**src/rtl/forwarding_scoreboard_pkg.sv**
```systemverilog
// Shared types for the hazard/forwarding controller: scoreboard entry layout,
// update-mode encoding and the forward-select width helper.
package hazard_pkg;

  localparam int HZ_NSRC  = 2;
  localparam int HZ_REG_W = 5;

  typedef struct packed {
    logic                               valid;
    logic [HZ_REG_W-1:0]                wsel;
    logic                               wen;
    logic                               load;
    logic [HZ_NSRC-1:0][HZ_REG_W-1:0]   rs;
    logic [HZ_NSRC-1:0]                 ruse;
  } sb_entry_t;

  localparam sb_entry_t SB_BUBBLE = '0;

  // Select value 0 always means "take the operand from the register file".
  typedef enum logic [0:0] {
    FWD_RF    = 1'b0,
    FWD_STAGE = 1'b1
  } fwd_src_e;

  typedef enum logic [1:0] {
    UPD_HOLD,
    UPD_FLUSH,
    UPD_BUBBLE,
    UPD_SHIFT
  } upd_mode_e;

  function automatic int sel_w(input int depth);
    return $clog2(depth + 1);
  endfunction

endpackage

```
**src/rtl/forwarding_scoreboard_fwd_match.sv**
```systemverilog
// Per-source hazard lookup: youngest-producer forward select for the EX consumer
// and a flag for a decode source that depends on a not-yet-forwardable load.
module fwd_match
  import hazard_pkg::*;
#(
  parameter int DEPTH    = 3,
  parameter int REG_W    = 5,
  parameter int LOAD_LAT = 1,
  parameter int SEL_W    = 2
) (
  input  logic [DEPTH-1:0]            st_valid,
  input  logic [DEPTH-1:0]            st_wen,
  input  logic [DEPTH-1:0]            st_load,
  input  logic [DEPTH-1:0][REG_W-1:0] st_wsel,
  input  logic [REG_W-1:0]            cons_rs,
  input  logic                        cons_ruse,
  input  logic [REG_W-1:0]            dec_rs,
  input  logic                        dec_ruse,
  output logic [SEL_W-1:0]            fwd_sel,
  output logic                        load_pend
);

  logic [DEPTH-1:1] cons_hit;
  logic [DEPTH-1:0] dec_hit;
  logic [DEPTH-1:0] early;

  always_comb begin
    cons_hit = '0;
    dec_hit  = '0;
    early    = '0;
    for (int s = 1; s < DEPTH; s++) begin
      cons_hit[s] = st_valid[s] & st_wen[s] & cons_ruse &
                    (st_wsel[s] != '0) & (st_wsel[s] == cons_rs);
    end
    // A load at index s is consumed from stage s+2 next cycle; too early if s < LOAD_LAT.
    for (int s = 0; s < DEPTH; s++) begin
      dec_hit[s] = st_valid[s] & st_wen[s] & dec_ruse &
                   (st_wsel[s] != '0) & (st_wsel[s] == dec_rs);
      early[s]   = (s < LOAD_LAT);
    end
  end

  always_comb begin
    fwd_sel = SEL_W'(FWD_RF);
    for (int s = DEPTH - 1; s >= 1; s--) begin
      if (cons_hit[s]) fwd_sel = SEL_W'(s + 1);
    end
    load_pend = |(dec_hit & st_load & early);
  end

endmodule

```
**src/rtl/forwarding_scoreboard.sv**
```systemverilog
// Hazard/forwarding controller: DEPTH-stage destination scoreboard, per-source
// forward selects, load-use stall and a saturating stall-cycle counter.
module forwarding_scoreboard
  import hazard_pkg::*;
#(
  parameter int DEPTH    = 3,
  parameter int NSRC     = HZ_NSRC,
  parameter int REG_W    = HZ_REG_W,
  parameter int LOAD_LAT = 1,
  parameter int FLUSH_N  = 1,
  parameter int CNT_W    = 16,
  localparam int SEL_W   = sel_w(DEPTH)
) (
  input  logic                  CLK,
  input  logic                  RST,
  input  logic                  en,
  input  logic                  freeze,
  input  logic                  flush,
  input  logic [NSRC*REG_W-1:0] id_rs,
  input  logic [NSRC-1:0]       id_ruse,
  input  logic [REG_W-1:0]      id_wsel,
  input  logic                  id_wen,
  input  logic                  id_load,
  output logic                  stall,
  output logic [NSRC*SEL_W-1:0] fwd_sel,
  output logic [CNT_W-1:0]      stall_count,
  input  logic                  cnt_clr
);

  sb_entry_t sb_q [DEPTH];
  sb_entry_t sb_d [DEPTH];
  sb_entry_t id_entry;

  logic [DEPTH-1:0]            st_valid;
  logic [DEPTH-1:0]            st_wen;
  logic [DEPTH-1:0]            st_load;
  logic [DEPTH-1:0][REG_W-1:0] st_wsel;
  logic [NSRC-1:0]             load_pend;
  upd_mode_e                   upd_mode;
  logic [CNT_W-1:0]            cnt_q;
  logic [CNT_W-1:0]            cnt_d;

  always_comb begin
    st_valid = '0;
    st_wen   = '0;
    st_load  = '0;
    st_wsel  = '0;
    for (int s = 0; s < DEPTH; s++) begin
      st_valid[s] = sb_q[s].valid;
      st_wen[s]   = sb_q[s].wen;
      st_load[s]  = sb_q[s].load;
      st_wsel[s]  = sb_q[s].wsel;
    end
  end

  for (genvar i = 0; i < NSRC; i++) begin : g_src
    fwd_match #(
      .DEPTH   (DEPTH),
      .REG_W   (REG_W),
      .LOAD_LAT(LOAD_LAT),
      .SEL_W   (SEL_W)
    ) u_match (
      .st_valid (st_valid),
      .st_wen   (st_wen),
      .st_load  (st_load),
      .st_wsel  (st_wsel),
      .cons_rs  (sb_q[0].rs[i]),
      .cons_ruse(sb_q[0].valid & sb_q[0].ruse[i]),
      .dec_rs   (id_rs[i*REG_W +: REG_W]),
      .dec_ruse (id_ruse[i]),
      .fwd_sel  (fwd_sel[i*SEL_W +: SEL_W]),
      .load_pend(load_pend[i])
    );
  end

  // A taken branch kills the decode instruction, so it never needs to wait.
  always_comb begin
    stall = (|load_pend) & ~flush;
    if (freeze || !en)  upd_mode = UPD_HOLD;
    else if (flush)     upd_mode = UPD_FLUSH;
    else if (stall)     upd_mode = UPD_BUBBLE;
    else                upd_mode = UPD_SHIFT;
  end

  always_comb begin
    id_entry       = SB_BUBBLE;
    id_entry.valid = 1'b1;
    id_entry.wsel  = id_wsel;
    id_entry.wen   = id_wen;
    id_entry.load  = id_load;
    id_entry.rs    = id_rs;
    id_entry.ruse  = id_ruse;
    for (int s = 0; s < DEPTH; s++) sb_d[s] = sb_q[s];
    if (upd_mode != UPD_HOLD) begin
      for (int s = 1; s < DEPTH; s++) sb_d[s] = sb_q[s-1];
      sb_d[0] = (upd_mode == UPD_SHIFT) ? id_entry : SB_BUBBLE;
      if (upd_mode == UPD_FLUSH) begin
        for (int s = 1; s < DEPTH; s++) begin
          if (s <= FLUSH_N) sb_d[s] = SB_BUBBLE;
        end
      end
    end
  end

  always_comb begin
    cnt_d = cnt_q;
    if (cnt_clr) cnt_d = '0;
    else if (stall && en && !freeze && (cnt_q != '1)) cnt_d = cnt_q + CNT_W'(1);
  end

  always_ff @(posedge CLK or posedge RST) begin
    if (RST) begin
      for (int s = 0; s < DEPTH; s++) sb_q[s] <= SB_BUBBLE;
      cnt_q <= '0;
    end else begin
      for (int s = 0; s < DEPTH; s++) sb_q[s] <= sb_d[s];
      cnt_q <= cnt_d;
    end
  end

  assign stall_count = cnt_q;

endmodule

```
**config.mk**
```make
export PLATFORM = asap7
export DESIGN_NAME = forwarding_scoreboard
export DESIGN_NICKNAME = d
export VERILOG_FILES = /design/src/rtl/forwarding_scoreboard_pkg.sv /design/src/rtl/forwarding_scoreboard_fwd_match.sv /design/src/rtl/forwarding_scoreboard.sv
export SDC_FILE = /design/constraint.sdc
export NUM_CORES = 1
export LEC_CHECK = 0
export BUFFER_PORTS_ARGS = -buffer_cell BUFx4_ASAP7_75t_R
export CAP_MARGIN = 40
export CORE_ASPECT_RATIO = 0.75
export CORE_MARGIN = 1
export CORE_UTILIZATION = 56
export CORNER = WC
export DETAILED_ROUTE_END_ITERATION = 8
export PLACE_DENSITY = 0.9
export SLEW_MARGIN = 30
export SYNTH_ARGS = -nofsm -noshare
export SYNTH_HDL_FRONTEND = slang
export SYNTH_HIERARCHICAL = 1
export SYNTH_MINIMUM_KEEP_SIZE = 0
export SYNTH_SLANG_ARGS = --single-unit
```
**constraint.sdc**
```tcl
# times in ps, capacitances in fF
create_clock -name CLK -period 850 [get_ports CLK]
set_clock_uncertainty 5 [all_clocks]
set_input_delay 255 -clock CLK [delete_from_list [all_inputs] [get_ports CLK]]
set_output_delay 255 -clock CLK [all_outputs]
set_load 2 [all_outputs]
```
======== After elaboration in Yosys (flattened, before gate mapping) ========
Cells that the tools add are included.
storage, ports and cells
  logic and storage cells ................. 74
  output and inout bits ................... 21
  register bits after elaboration ......... 50
  bits of input ports ..................... 25
cells by class
  reductions and logical operators ........ 12
  bitwise logic cells ..................... 27
  multiplexer cells ....................... 11
  equal/unequal tests ..................... 9
  $add $sub $neg .......................... 1
operator list
  cell                     count
  $mux W20                 2
  $mux W16                 2
  $eq A5 B5 Y1             6
  $and A1 B1 Y1            26
  $add A16 B1 Y16 const B  1
  $ne A16 B16 Y1 const B   1
  $reduce_bool A5 Y1       3
  $mux W2                  6
  $reduce_bool A2 Y1       2
  $logic_and A1 B1 Y1      3
  $eq A2 B1 Y1 const B     1
  $eq A2 B2 Y1 const B     1
  $logic_not A1 Y1         2
  $reduce_or A2 Y1         1
  $logic_or A1 B1 Y1       1
  $mux W1                  1
  $not A1 Y1               1

======== Depth between registers and ports, before layout ========
Gate-level depths: netlist (run 1).
  depth in word-level cells ............... 12
  mapped depth ............................ 11
  depth with buffers taken out ............ 10

======== Hierarchy ========
The synthesis (run 1) kept the hierarchy.
modules (own cells, without submodules)
  module                 seq. area each (um^2)  area an instance (um^2)  times used  cells an instance
  forwarding_scoreboard  19.712                 36.377                   1           246
  fwd_match              0.000                  4.345                    2           36

======== Worst setup path before layout (run 1) ========
No wires, ideal clock.
  kind .................................... in2out
  start point ............................. input id_rs[3]
  end point ............................... output stall
  setup slack ............................. 112.8 ps
  buffers on the path ..................... 0
  cell stages on the path ................. 5
  arrival time ............................ 477.2 ps
  required time ........................... 590.0 ps
  cell sequence ........................... XNOR2x2 AND5x1 AND5x2 OR2x2 AND2x2
on the way
  word-level cells in the longest chain between the ends .. 5
RTL lines
  element           line                                   source
  start, declared   forwarding_scoreboard.sv:19            input logic [NSRC*REG_W-1:0] id_rs,
  $eq A5 B5 Y1      forwarding_scoreboard_fwd_match.sv:38  (st_wsel[s] != '0) & (st_wsel[s] == dec_rs);
  $and A1 B1 Y1     forwarding_scoreboard_fwd_match.sv:38
  $and A1 B1 Y1     forwarding_scoreboard_fwd_match.sv:48  load_pend = |(dec_hit & st_load & early);
  via load_pend[0]  forwarding_scoreboard.sv:38            logic [NSRC-1:0] load_pend;
  $reduce_or A2 Y1  forwarding_scoreboard.sv:78            stall = (|load_pend) & ~flush;
  $and A1 B1 Y1     forwarding_scoreboard.sv:78
  end, declared     forwarding_scoreboard.sv:24            output logic stall,
The timed path passes the listed nets, and every way through them passes these cells.

======== Final worst setup path (run 1) ========
Ends and elaborated chain as after synthesis.

==> results of run 1 <==
==> layout by cell type (no fill, tap or decap), types with 3 or more instances in the layout <==
| cell | instances |
|---|---|
| AND2x2 | 10 |
| AND3x1 | 11 |
| AND4x1 | 7 |
| AO21x1 | 11 |
| AO22x1 | 19 |
| AOI21x1 | 4 |
| BUFx2 | 7 |
| BUFx4 | 45 |
| DFFASRHQNx1 | 50 |
| INVx1 | 65 |
| NOR2x1 | 9 |
| OA211x2 | 7 |
| OA21x2 | 8 |
| OAI21x1 | 12 |
| OR2x2 | 6 |
| OR3x1 | 21 |
| OR4x1 | 10 |
| OR5x1 | 3 |
| TIEHIx1 | 50 |
| XNOR2x1 | 10 |
| XNOR2x2 | 19 |
==> power breakdown <==
group / switching (mW) / internal (mW)
Sequential: 0.00207 / 0.0417
Combinational: 0.0165 / 0.0148
Clock: 0.0165 / 0.00617
==> layer usage <==
layer	vias to the layer above	GRT usage [%]	share of wire, %
M1	1154	-	-
M2	1676	22.2	35
M3	266	16.8	46
M4	35	2.06	14
M5	0	2.76	4.6
M6	0	0	0
M7	-	0	0
==> state kept, by name, indices dropped and copies added, names as in the netlist <==
signal / flops
sb_q: 34
stall_count: 16
==> worst reg2reg max path: stages, from the launching register on <==
cell and delay, ps:
DFFASRHQNx1 107, INVx1 47, XNOR2x2 46, AND5x1 63, AND5x2 58, NOR2x1 28
OR4x1 72, AO21x1 70, OR4x2 84, AOI21x1 20
==> area by class of cell <==
| cell class | instances | area (µm²) |
|---|---|---|
| Sequential cell | 50 | 19.0 |
| Tie cell | 50 | 2.19 |
| Inverter | 66 | 2.90 |
| Clock buffer | 6 | 0.437 |
| Clock inverter | 1 | 0.0875 |
| Fill cell | 400 | 24.7 |
| Tap cell | 56 | 1.63 |
| Timing Repair Buffer | 48 | 4.84 |
| Multi-Input combinational cell | 181 | 21.0 |
==> final timing paths <==
check	from	to	slack (ps)
worst max-delay path	id_rs[3]	stall	34
worst min-delay path	sb_q[38]	sb_q[38]	76
worst max register to register	sb_q[57]	stall_count[7]	230
worst min register to register	sb_q[38]	sb_q[38]	76
max in group asynchronous	RST	sb_q[36]	459
min in group asynchronous	RST	stall_count[8]	207
==> impl_metrics.sql, run 1 <==
INSERT INTO impl_metrics (metric_group, metric, value, unit) VALUES
('global_route', 'globalRoute.totalOverflow', '0', ''),
('sta', 'grt_setup_unrepaired', 'no', ''),
('clocking', 'clock_latency', '84', 'ps'),
('critical_path', 'required', '590', 'ps'),
('clocking', 'tritoncts', 'done', ''),
('routing', 'drt_first_pass_iters', '3', ''),
('power_and_ir_drop', 'powerDensity', '1890', 'mW/mm²'),
('placed_design', 'dp_worst_setup_slack', '34.0', 'ps'),
('final_layout', 'drive_gt1_share', '28.1', '%'),
('routing', 'm2_wire_length', '291', 'µm'),
('critical_path', 'critical-path-slowest-cell', 'AND5x1', ''),
('routing', 'drtIter0Drc', '171', ''),
('global_route', 'grt_usage', '8.94', '%'),
('clocking', 'cts.repair.resized', '0', ''),
('final_layout', 'synth_to_layout_area_growth', '18.7', '%'),
('routing', 'detail_route_m4_wl', '114', 'µm'),
('critical_path', 'critical_path.max_fanout', '2', ''),
('yosys', 'synth_area', '43.8', 'µm²'),
('final_layout', 'insertedDiodeCount', '0', ''),
('power_and_ir_drop', 'p_leak', '540', 'nW'),
('critical_path', 'timing.critical_path.cells', 'BUFx4, XNOR2x2, AND5x1, AND5x2, OR2x2, AND2x2, BUFx4', ''),
('worst_hold_path', 'hold_path_depth', '1', ''),
('critical_path', 'cp.buffers_inverters', '2', ''),
('clocking', 'cts_num_sinks', '50', ''),
('die', 'floorplan.io_pins', '46', ''),
('global_route', 'grt_max_degree', '28', ''),
('power_and_ir_drop', 'design_power_total', '0.0983', 'mW'),
('sta', 'hold_viol_final', '0', ''),
('final_layout', 'finalCoreUtilization', '67.8', '%'),
('sta', 'drv_slew', '0', ''),
('sta', 'slew-limit-headroom', '43.5', '%'),
('clocking', 'cts_buffer_depth', '2', ''),
('sta', 'max_freq', '1.23', 'GHz'),
('clocking', 'worst_setup_hold_path_clk_slew', '68', 'ps'),
('sta', 'setup_viol', '0', ''),
('routing', 'number_of_vias_in_the_routed_layout', '3131', ''),
('die', 'initial_standard_cell_utilization_of_the_core', '57.1', '%'),
('die', 'fp.coreArea', '76.7', 'µm²'),
('run_status', 'status', 'completed', ''),
('clocking', 'hold_buf_count_cts', '0', ''),
('critical_path', 'timing.critical_path.to_type', 'output pin', ''),
('power_and_ir_drop', 'maximum_resistive_drop_on_vdd', '1.15', 'mV'),
('yosys', 'instance_count_of_the_mapped_netlist', '310', ''),
('placed_design', 'post-dp-hpwl', '669', 'µm'),
('critical_path', 'worstPathArrival', '556', 'ps'),
('placed_design', 'detailed_place.area', '51.5', 'µm²'),
('clocking', 'cts.htree.levels', '2', ''),
('worst_hold_path', 'hold_path_class', 'reg -> reg', ''),
('sta', 'layout_worst_path_cycle_share', '96.0', '%'),
('critical_path', 'worst-setup-path-type', 'in -> out', ''),
('critical_path', 'worst_r2r_path_depth', '9', ''),
('yosys', 'avgSynthCellArea', '0.141', 'µm²'),
('yosys', 'yosys_warnings', '34', ''),
('die', 'die-area', '118', 'µm²'),
('routing', 'm3WireLength', '385', 'µm'),
('die', 'die-height', '9.66', 'µm'),
('routing', 'postRouteAntennaNets', '0', ''),
('final_layout', 'layoutNonFillerInstCount', '458', ''),
('final_layout', 'layout.nets', '427', ''),
('routing', 'drt-wirelength-per-cell', '1.81', 'µm'),
('placed_design', 'dp.cells', '451', ''),
('critical_path', 'critPathTopFamily', 'simple AND/OR/NAND/NOR gates', ''),
('critical_path', 'worstSetupPathDepth', '7', ''),
('global_route', 'global_route_wire_length_before_repair', '1.35', 'mm'),
('die', 'chipWidth', '12.2', 'µm'),
('critical_path', 'critical_path.most_common_cell', 'BUFx4', ''),
('global_route', 'first_global_vias', '2820', ''),
('sta', 'postLayoutSetupSlackWorst', '33.8', 'ps'),
('sta', 'period_minus_slack', '816', 'ps'),
('routing', 'viasPerCell', '6.84', ''),
('placed_design', 'gp_congestion', '0.579', ''),
('clocking', 'cts.root.buffer_cell', 'BUFx2', ''),
('routing', 'totalWireLength', '829', 'µm'),
('sta', 'final.setup.tns', '0', 'ps'),
('clocking', 'cts-buffers-inserted', '5', ''),
('critical_path', 'startpoint_type', 'primary input', ''),
('flow_run', 'maxCapViolCount', '0', ''),
('critical_path', 'critPathMaxStageDelay', '62', 'ps'),
('sta', 'fin_worst_hold_slack', '76.2', 'ps'),
('clocking', 'cts_setup_buffers', '0', ''),
('routing', 'post-route-drc-count', '0', ''),
('placed_design', 'buffers_added_on_ports', '45', ''),
('die', 'floorplan.rows', '28', ''),
('final_layout', 'fin_area', '52.0', 'µm²'),
('sta', 'tightestPinTransition', '181', 'ps');
No activity file was read; power rests on OpenSTA's default activity.
==> run 2: changes to the inputs <==
--- a/config.mk
+++ b/config.mk
@@ -7,12 +7,14 @@
 export LEC_CHECK = 0
 export BUFFER_PORTS_ARGS = -buffer_cell BUFx4_ASAP7_75t_R
 export CAP_MARGIN = 40
+export CELL_PAD_IN_SITES_DETAIL_PLACEMENT = 1
+export CELL_PAD_IN_SITES_GLOBAL_PLACEMENT = 2
 export CORE_ASPECT_RATIO = 0.75
 export CORE_MARGIN = 1
-export CORE_UTILIZATION = 56
+export CORE_UTILIZATION = 39
 export CORNER = WC
 export DETAILED_ROUTE_END_ITERATION = 8
-export PLACE_DENSITY = 0.9
+export PLACE_DENSITY_LB_ADDON = 0.1
 export SLEW_MARGIN = 30
 export SYNTH_ARGS = -nofsm -noshare
 export SYNTH_HDL_FRONTEND = slang
==> impl_metrics.sql, run 2 (same netlist as run 1, synthesis figures left out) <==
INSERT INTO impl_metrics (metric_group, metric, value, unit) VALUES
('run_status', 'status', 'completed', ''),
('critical_path', 'timing.critical_path.cells', 'BUFx4, XNOR2x2, AND5x1, AND5x2, OR2x2, AND2x2, BUFx4', ''),
('placed_design', 'post-dp-hpwl', '777', 'µm'),
('clocking', 'tritoncts', 'done', ''),
('final_layout', 'layout.nets', '428', ''),
('final_layout', 'flip_flop_count_of_the_largest_register_all_copies_and_words_added', '34', ''),
('worst_hold_path', 'hold_path_class', 'reg -> reg', ''),
('sta', 'fin_worst_hold_slack', '77.0', 'ps'),
('routing', 'drtIter0Drc', '50', ''),
('critical_path', 'worst_r2r_path_depth', '9', ''),
('critical_path', 'critPathMaxStageDelay', '63', 'ps'),
('sta', 'max_freq', '1.22', 'GHz'),
('clocking', 'hold_buf_count_cts', '0', ''),
('clocking', 'cts_num_sinks', '50', ''),
('final_layout', 'drive_gt1_share', '28.3', '%'),
('critical_path', 'startpoint_type', 'primary input', ''),
('critical_path', 'critical-path-slowest-cell', 'AND5x1', ''),
('final_layout', 'layout_commonest_cell', 'INVx1', ''),
('global_route', 'globalRoute.totalOverflow', '0', ''),
('sta', 'final.setup.tns', '0', 'ps'),
('global_route', 'first_global_vias', '2856', ''),
('critical_path', 'critical_path.max_fanout', '2', ''),
('die', 'floorplan.io_pins', '46', ''),
('sta', 'slew-limit-headroom', '38.8', '%'),
('die', 'fp.coreArea', '109', 'µm²'),
('critical_path', 'worst-setup-path-type', 'in -> out', ''),
('routing', 'm2_wire_length', '436', 'µm'),
('die', 'die-height', '11.2', 'µm'),
('sta', 'period_minus_slack', '817', 'ps'),
('sta', 'hold_viol_final', '0', ''),
('clocking', 'cts.htree.levels', '2', ''),
('sta', 'tightestPinTransition', '196', 'ps'),
('routing', 'totalWireLength', '970', 'µm'),
('global_route', 'grt_max_degree', '29', ''),
('sta', 'setup_viol', '0', ''),
('global_route', 'global_route_wire_length_before_repair', '1.50', 'mm'),
('die', 'floorplan.rows', '33', ''),
('global_route', 'grt_usage', '7.67', '%'),
('global_route', 'm4_usage', '2.24', '%'),
('routing', 'drt_first_pass_iters', '4', ''),
('final_layout', 'insertedDiodeCount', '0', ''),
('clocking', 'cts_buffer_depth', '2', ''),
('routing', 'drt-wirelength-per-cell', '2.07', 'µm'),
('critical_path', 'critical_path.most_common_cell', 'BUFx4', ''),
('power_and_ir_drop', 'maximum_resistive_drop_on_vdd', '0.687', 'mV'),
('die', 'chipWidth', '14.2', 'µm'),
('sta', 'layout_worst_path_cycle_share', '96.1', '%'),
('routing', 'viasPerCell', '6.73', ''),
('clocking', 'clock_latency', '84', 'ps'),
('final_layout', 'max_flop_register', 'sb_q', ''),
('global_route', 'busiest_layer', 'M2', ''),
('routing', 'number_of_vias_in_the_routed_layout', '3156', ''),
('final_layout', 'layout.cells.most_common_list', 'INVx1, BUFx4, DFFASRHQNx1, TIEHIx1, OR3x1', ''),
('sta', 'grt_setup_unrepaired', 'no', ''),
('clocking', 'worst_setup_hold_path_clk_slew', '40', 'ps'),
('routing', 'postRouteAntennaNets', '0', ''),
('die', 'die-area', '159', 'µm²'),
('global_route', 'm3_track_utilization_from_global_routing', '13.6', '%'),
('placed_design', 'gp_congestion', '0.535', ''),
('clocking', 'cts-buffers-inserted', '5', ''),
('critical_path', 'timing.critical_path.to_type', 'output pin', ''),
('flow_run', 'maxCapViolCount', '0', ''),
('routing', 'detail_route_m4_wl', '72', 'µm'),
('clocking', 'cts_setup_buffers', '0', ''),
('global_route', 'groute.layer.m2.usage', '20.1', '%'),
('die', 'initial_standard_cell_utilization_of_the_core', '40.3', '%'),
('placed_design', 'buffers_added_on_ports', '45', ''),
('clocking', 'cts.repair.resized', '0', ''),
('critical_path', 'required', '590', 'ps'),
('power_and_ir_drop', 'p_leak', '549', 'nW'),
('routing', 'm3WireLength', '429', 'µm'),
('critical_path', 'worstPathArrival', '557', 'ps'),
('final_layout', 'synth_to_layout_area_growth', '20.3', '%'),
('clocking', 'cts.root.buffer_cell', 'BUFx4', ''),
('routing', 'post-route-drc-count', '0', ''),
('power_and_ir_drop', 'powerDensity', '1990', 'mW/mm²'),
('critical_path', 'reg2reg_setup_slack', '223', 'ps'),
('sta', 'drv_slew', '0', ''),
('worst_hold_path', 'hold_path_depth', '1', '');
run 2: critical path: cells and delay by family:
kind,cells,cell delay [ps]
XOR/XNOR,1,43
buffers and inverters,2,71
AND/OR/NAND/NOR,4,186
run 2: area by class of cell:
cell class                 count  area (µm²)
fill                         723        56.0
multi-input combinational    181        21.0
sequential                    50        19.0
timing repair buffer          49        5.02
inverter                      66        2.90
tie                           50        2.19
tap                           66        1.92
clock buffer                   6       0.685
clock inverter                 1      0.0729
run 2: layer usage:
layer / vias to the layer above / part of all wire (%)
M1: 1156 / -
M2: 1812 / 45
M3: 152 / 44
M4: 36 / 7.4
M5: 0 / 3.3
M6: 0 / 0
M7: - / 0
run 2: final timing paths:
| check | startpoint | to |
|---|---|---|
| max in group asynchronous | RST | sb_q[15] |
| worst max register to register | sb_q[57] | stall_count[7] |
| worst min-delay path | sb_q[39] | sb_q[39] |
| worst max-delay path | id_rs[3] | stall |
| min in group asynchronous | RST | sb_q[48] |
| worst min register to register | sb_q[39] | sb_q[39] |
run 2: metrics by stage:
stage	total power, mW	setup WS (ps)	cell area [µm²]	utilization (%)	std cells
after detailed placement	0.0772	33.5	52.0	47.8	462
after global placement	0.0765	34.6	51.6	47.5	459
after CTS	0.106	32.1	52.7	48.5	469
final	0.105	33.1	52.7	48.5	469
after floorplan	0.0706	113	46.0	-	359
after global routing	0.109	26.1	52.7	48.5	469
run 2: report_power, final:
| group | switching [mW] | total (mW) | internal (mW) | leakage [nW] |
|---|---|---|---|---|
| registers | 0.00205 | 0.0439 | 0.0418 | 102 |
| logic | 0.0167 | 0.0321 | 0.0150 | 435 |
| clock network | 0.0169 | 0.0288 | 0.0119 | 12.6 |
==> run 3: changes to the inputs <==
--- a/config.mk
+++ b/config.mk
@@ -5,13 +5,15 @@
 export SDC_FILE = /design/constraint.sdc
 export NUM_CORES = 1
 export LEC_CHECK = 0
+export ABC_AREA = 1
+export ABC_CLOCK_PERIOD_IN_PS = 850
 export BUFFER_PORTS_ARGS = -buffer_cell BUFx4_ASAP7_75t_R
 export CAP_MARGIN = 40
 export CELL_PAD_IN_SITES_DETAIL_PLACEMENT = 1
 export CELL_PAD_IN_SITES_GLOBAL_PLACEMENT = 2
 export CORE_ASPECT_RATIO = 0.75
 export CORE_MARGIN = 1
-export CORE_UTILIZATION = 39
+export CORE_UTILIZATION = 40
 export CORNER = WC
 export DETAILED_ROUTE_END_ITERATION = 8
 export PLACE_DENSITY_LB_ADDON = 0.1
==> impl_metrics.sql, run 3 <==
INSERT INTO impl_metrics (metric_group, metric, value, unit) VALUES
('run_status', 'status', 'completed', ''),
('final_layout', 'layout.nets', '518', ''),
('placed_design', 'post-dp-hpwl', '853', 'µm'),
('routing', 'viasPerCell', '6.21', ''),
('die', 'chipWidth', '15.3', 'µm'),
('clocking', 'cts_buffer_depth', '2', ''),
('critical_path', 'startpoint_type', 'primary input', ''),
('global_route', 'first_global_vias', '3434', ''),
('final_layout', 'final-seq-area', '19.0', 'µm²'),
('critical_path', 'timing.critical_path.to_type', 'output pin', ''),
('global_route', 'globalRoute.totalOverflow', '0', ''),
('final_layout', 'layout.cells.most_common_list', 'INVx1, NAND2x1, BUFx4, DFFASRHQNx1, TIEHIx1', ''),
('yosys', 'avgSynthCellArea', '0.133', 'µm²'),
('critical_path', 'critical_path.max_fanout', '2', ''),
('sta', 'drv_slew', '0', ''),
('power_and_ir_drop', 'design_power_total', '0.114', 'mW'),
('global_route', 'grt_max_degree', '36', ''),
('final_layout', 'flip_flop_count_of_the_largest_register_all_copies_and_words_added', '34', ''),
('power_and_ir_drop', 'powerDensity', '1830', 'mW/mm²'),
('power_and_ir_drop', 'p_leak', '615', 'nW'),
('die', 'die-area', '183', 'µm²'),
('routing', 'postRouteAntennaNets', '0', ''),
('clocking', 'tritoncts', 'done', ''),
('clocking', 'cts.repair.resized', '0', ''),
('power_and_ir_drop', 'maximum_resistive_drop_on_vdd', '0.725', 'mV'),
('sta', 'grt_setup_unrepaired', 'no', ''),
('yosys', 'yosys_warnings', '34', ''),
('sta', 'final.setup.tns', '0', 'ps'),
('routing', 'totalWireLength', '1.07', 'mm'),
('critical_path', 'worst-setup-path-type', 'in -> out', ''),
('sta', 'hold_viol_final', '0', ''),
('routing', 'm3WireLength', '453', 'µm'),
('final_layout', 'multi_input_combinational_cell_area', '29.5', 'µm²'),
('routing', 'detail_route_m4_wl', '63', 'µm'),
('clocking', 'hold_buf_count_cts', '0', ''),
('die', 'floorplan.io_pins', '46', ''),
('clocking', 'cts_num_sinks', '50', ''),
('yosys', 'instance_count_of_the_mapped_netlist', '399', ''),
('placed_design', 'dp.cells', '558', ''),
('sta', 'max_freq', '1.25', 'GHz'),
('sta', 'setup_viol', '0', ''),
('die', 'die-height', '12.0', 'µm'),
('sta', 'slew-limit-headroom', '44.9', '%'),
('global_route', 'global_route_wire_length_before_repair', '1.74', 'mm'),
('routing', 'drt-wirelength-per-cell', '1.88', 'µm'),
('routing', 'drtIter0Drc', '54', ''),
('final_layout', 'insertedDiodeCount', '0', ''),
('clocking', 'cts.htree.levels', '2', ''),
('clocking', 'cts.root.buffer_cell', 'BUFx4', ''),
('flow_run', 'maxCapViolCount', '0', ''),
('sta', 'period_minus_slack', '798', 'ps'),
('sta', 'layout_worst_path_cycle_share', '93.9', '%'),
('global_route', 'grt_usage', '7.68', '%'),
('final_layout', 'layout_commonest_cell', 'INVx1', ''),
('sta', 'fin_worst_hold_slack', '105', 'ps'),
('critical_path', 'worstPathArrival', '538', 'ps'),
('die', 'floorplan.rows', '36', ''),
('clocking', 'worst_setup_hold_path_clk_slew', '42', 'ps'),
('routing', 'm2_wire_length', '521', 'µm'),
('final_layout', 'drive_gt1_share', '21.7', '%'),
('final_layout', 'fillerInstances', '900', ''),
('worst_hold_path', 'hold_path_class', 'reg -> reg', ''),
('sta', 'tightestPinTransition', '176', 'ps'),
('final_layout', 'synth_to_layout_area_growth', '17.5', '%'),
('final_layout', 'max_flop_register', 'sb_q', ''),
('routing', 'post-route-drc-count', '0', ''),
('clocking', 'cts_setup_buffers', '0', ''),
('clocking', 'cts-buffers-inserted', '5', ''),
('yosys', 'synth_area', '52.9', 'µm²'),
('critical_path', 'required', '590', 'ps'),
('die', 'initial_standard_cell_utilization_of_the_core', '41.1', '%'),
('final_layout', 'layoutNonFillerInstCount', '566', ''),
('placed_design', 'gp_congestion', '0.514', ''),
('routing', 'number_of_vias_in_the_routed_layout', '3516', ''),
('routing', 'top_signal_layer_used', 'M5', ''),
('clocking', 'clock_latency', '86', 'ps'),
('routing', 'drt_first_pass_iters', '2', ''),
('placed_design', 'buffers_added_on_ports', '45', ''),
('die', 'fp.coreArea', '129', 'µm²');
[run 3: path summary, 6_finish.rpt]
path	start	endpoint	slack, ps	depth (start not counted)
worst max-delay path	id_rs[1]	stall	52	9
worst min-delay path	sb_q[58]	sb_q[38]	105	2
worst max register to register	sb_q[56]	stall_count[9]	249	14
worst min register to register	sb_q[58]	sb_q[38]	105	2
max in group asynchronous	RST	sb_q[39]	490	3
min in group asynchronous	RST	stall_count[10]	200	2
[run 3: power breakdown]
part	switching, mW	internal, mW	total (mW)	leakage, nW
Sequential	0.00137	0.0400	0.0415	98.4
Combinational	0.0239	0.0160	0.0404	502
Clock	0.0192	0.0126	0.0318	14.5
Total	0.0444	0.0686	0.114	615
[run 3: per-stage QoR]
step	setup WS [ps]	instance area, µm²	utilization (%)
detailed placement	50.3	61.1	47.5
CTS	50.2	62.1	48.3
finish	51.7	62.1	48.3
global route	39.5	62.1	48.3
global placement	50.3	61.0	47.5
floorplan	147	55.0	-
[run 3: worst max-delay path: stages]
cell and delay [ps]:
BUFx4 35, XOR2x2 52, NOR3x1 19, NAND2x1 26, NOR3x1 20, INVx1 22, NAND2x1 30, AND2x2 39
BUFx4 41
[run 3: area by class of cell]
cell class              instances  area share, %
clock buffers                   6           1.10
clock inverters                 2          0.634
inverters                      76           5.61
multi-input cells             262           47.4
flip-flops and latches         50           30.5
well taps                      72           3.38
tie cells                      50           3.52
repair buffers                 48           7.86
[run 3: layer usage]
metal / global-route usage, % / up-vias
M1: - / 1352
M2: 20.7 / 2015
M3: 13.6 / 121
M4: 2.06 / 28
M5: 1.48 / 0
M6: 0 / 0
M7: 0 / -
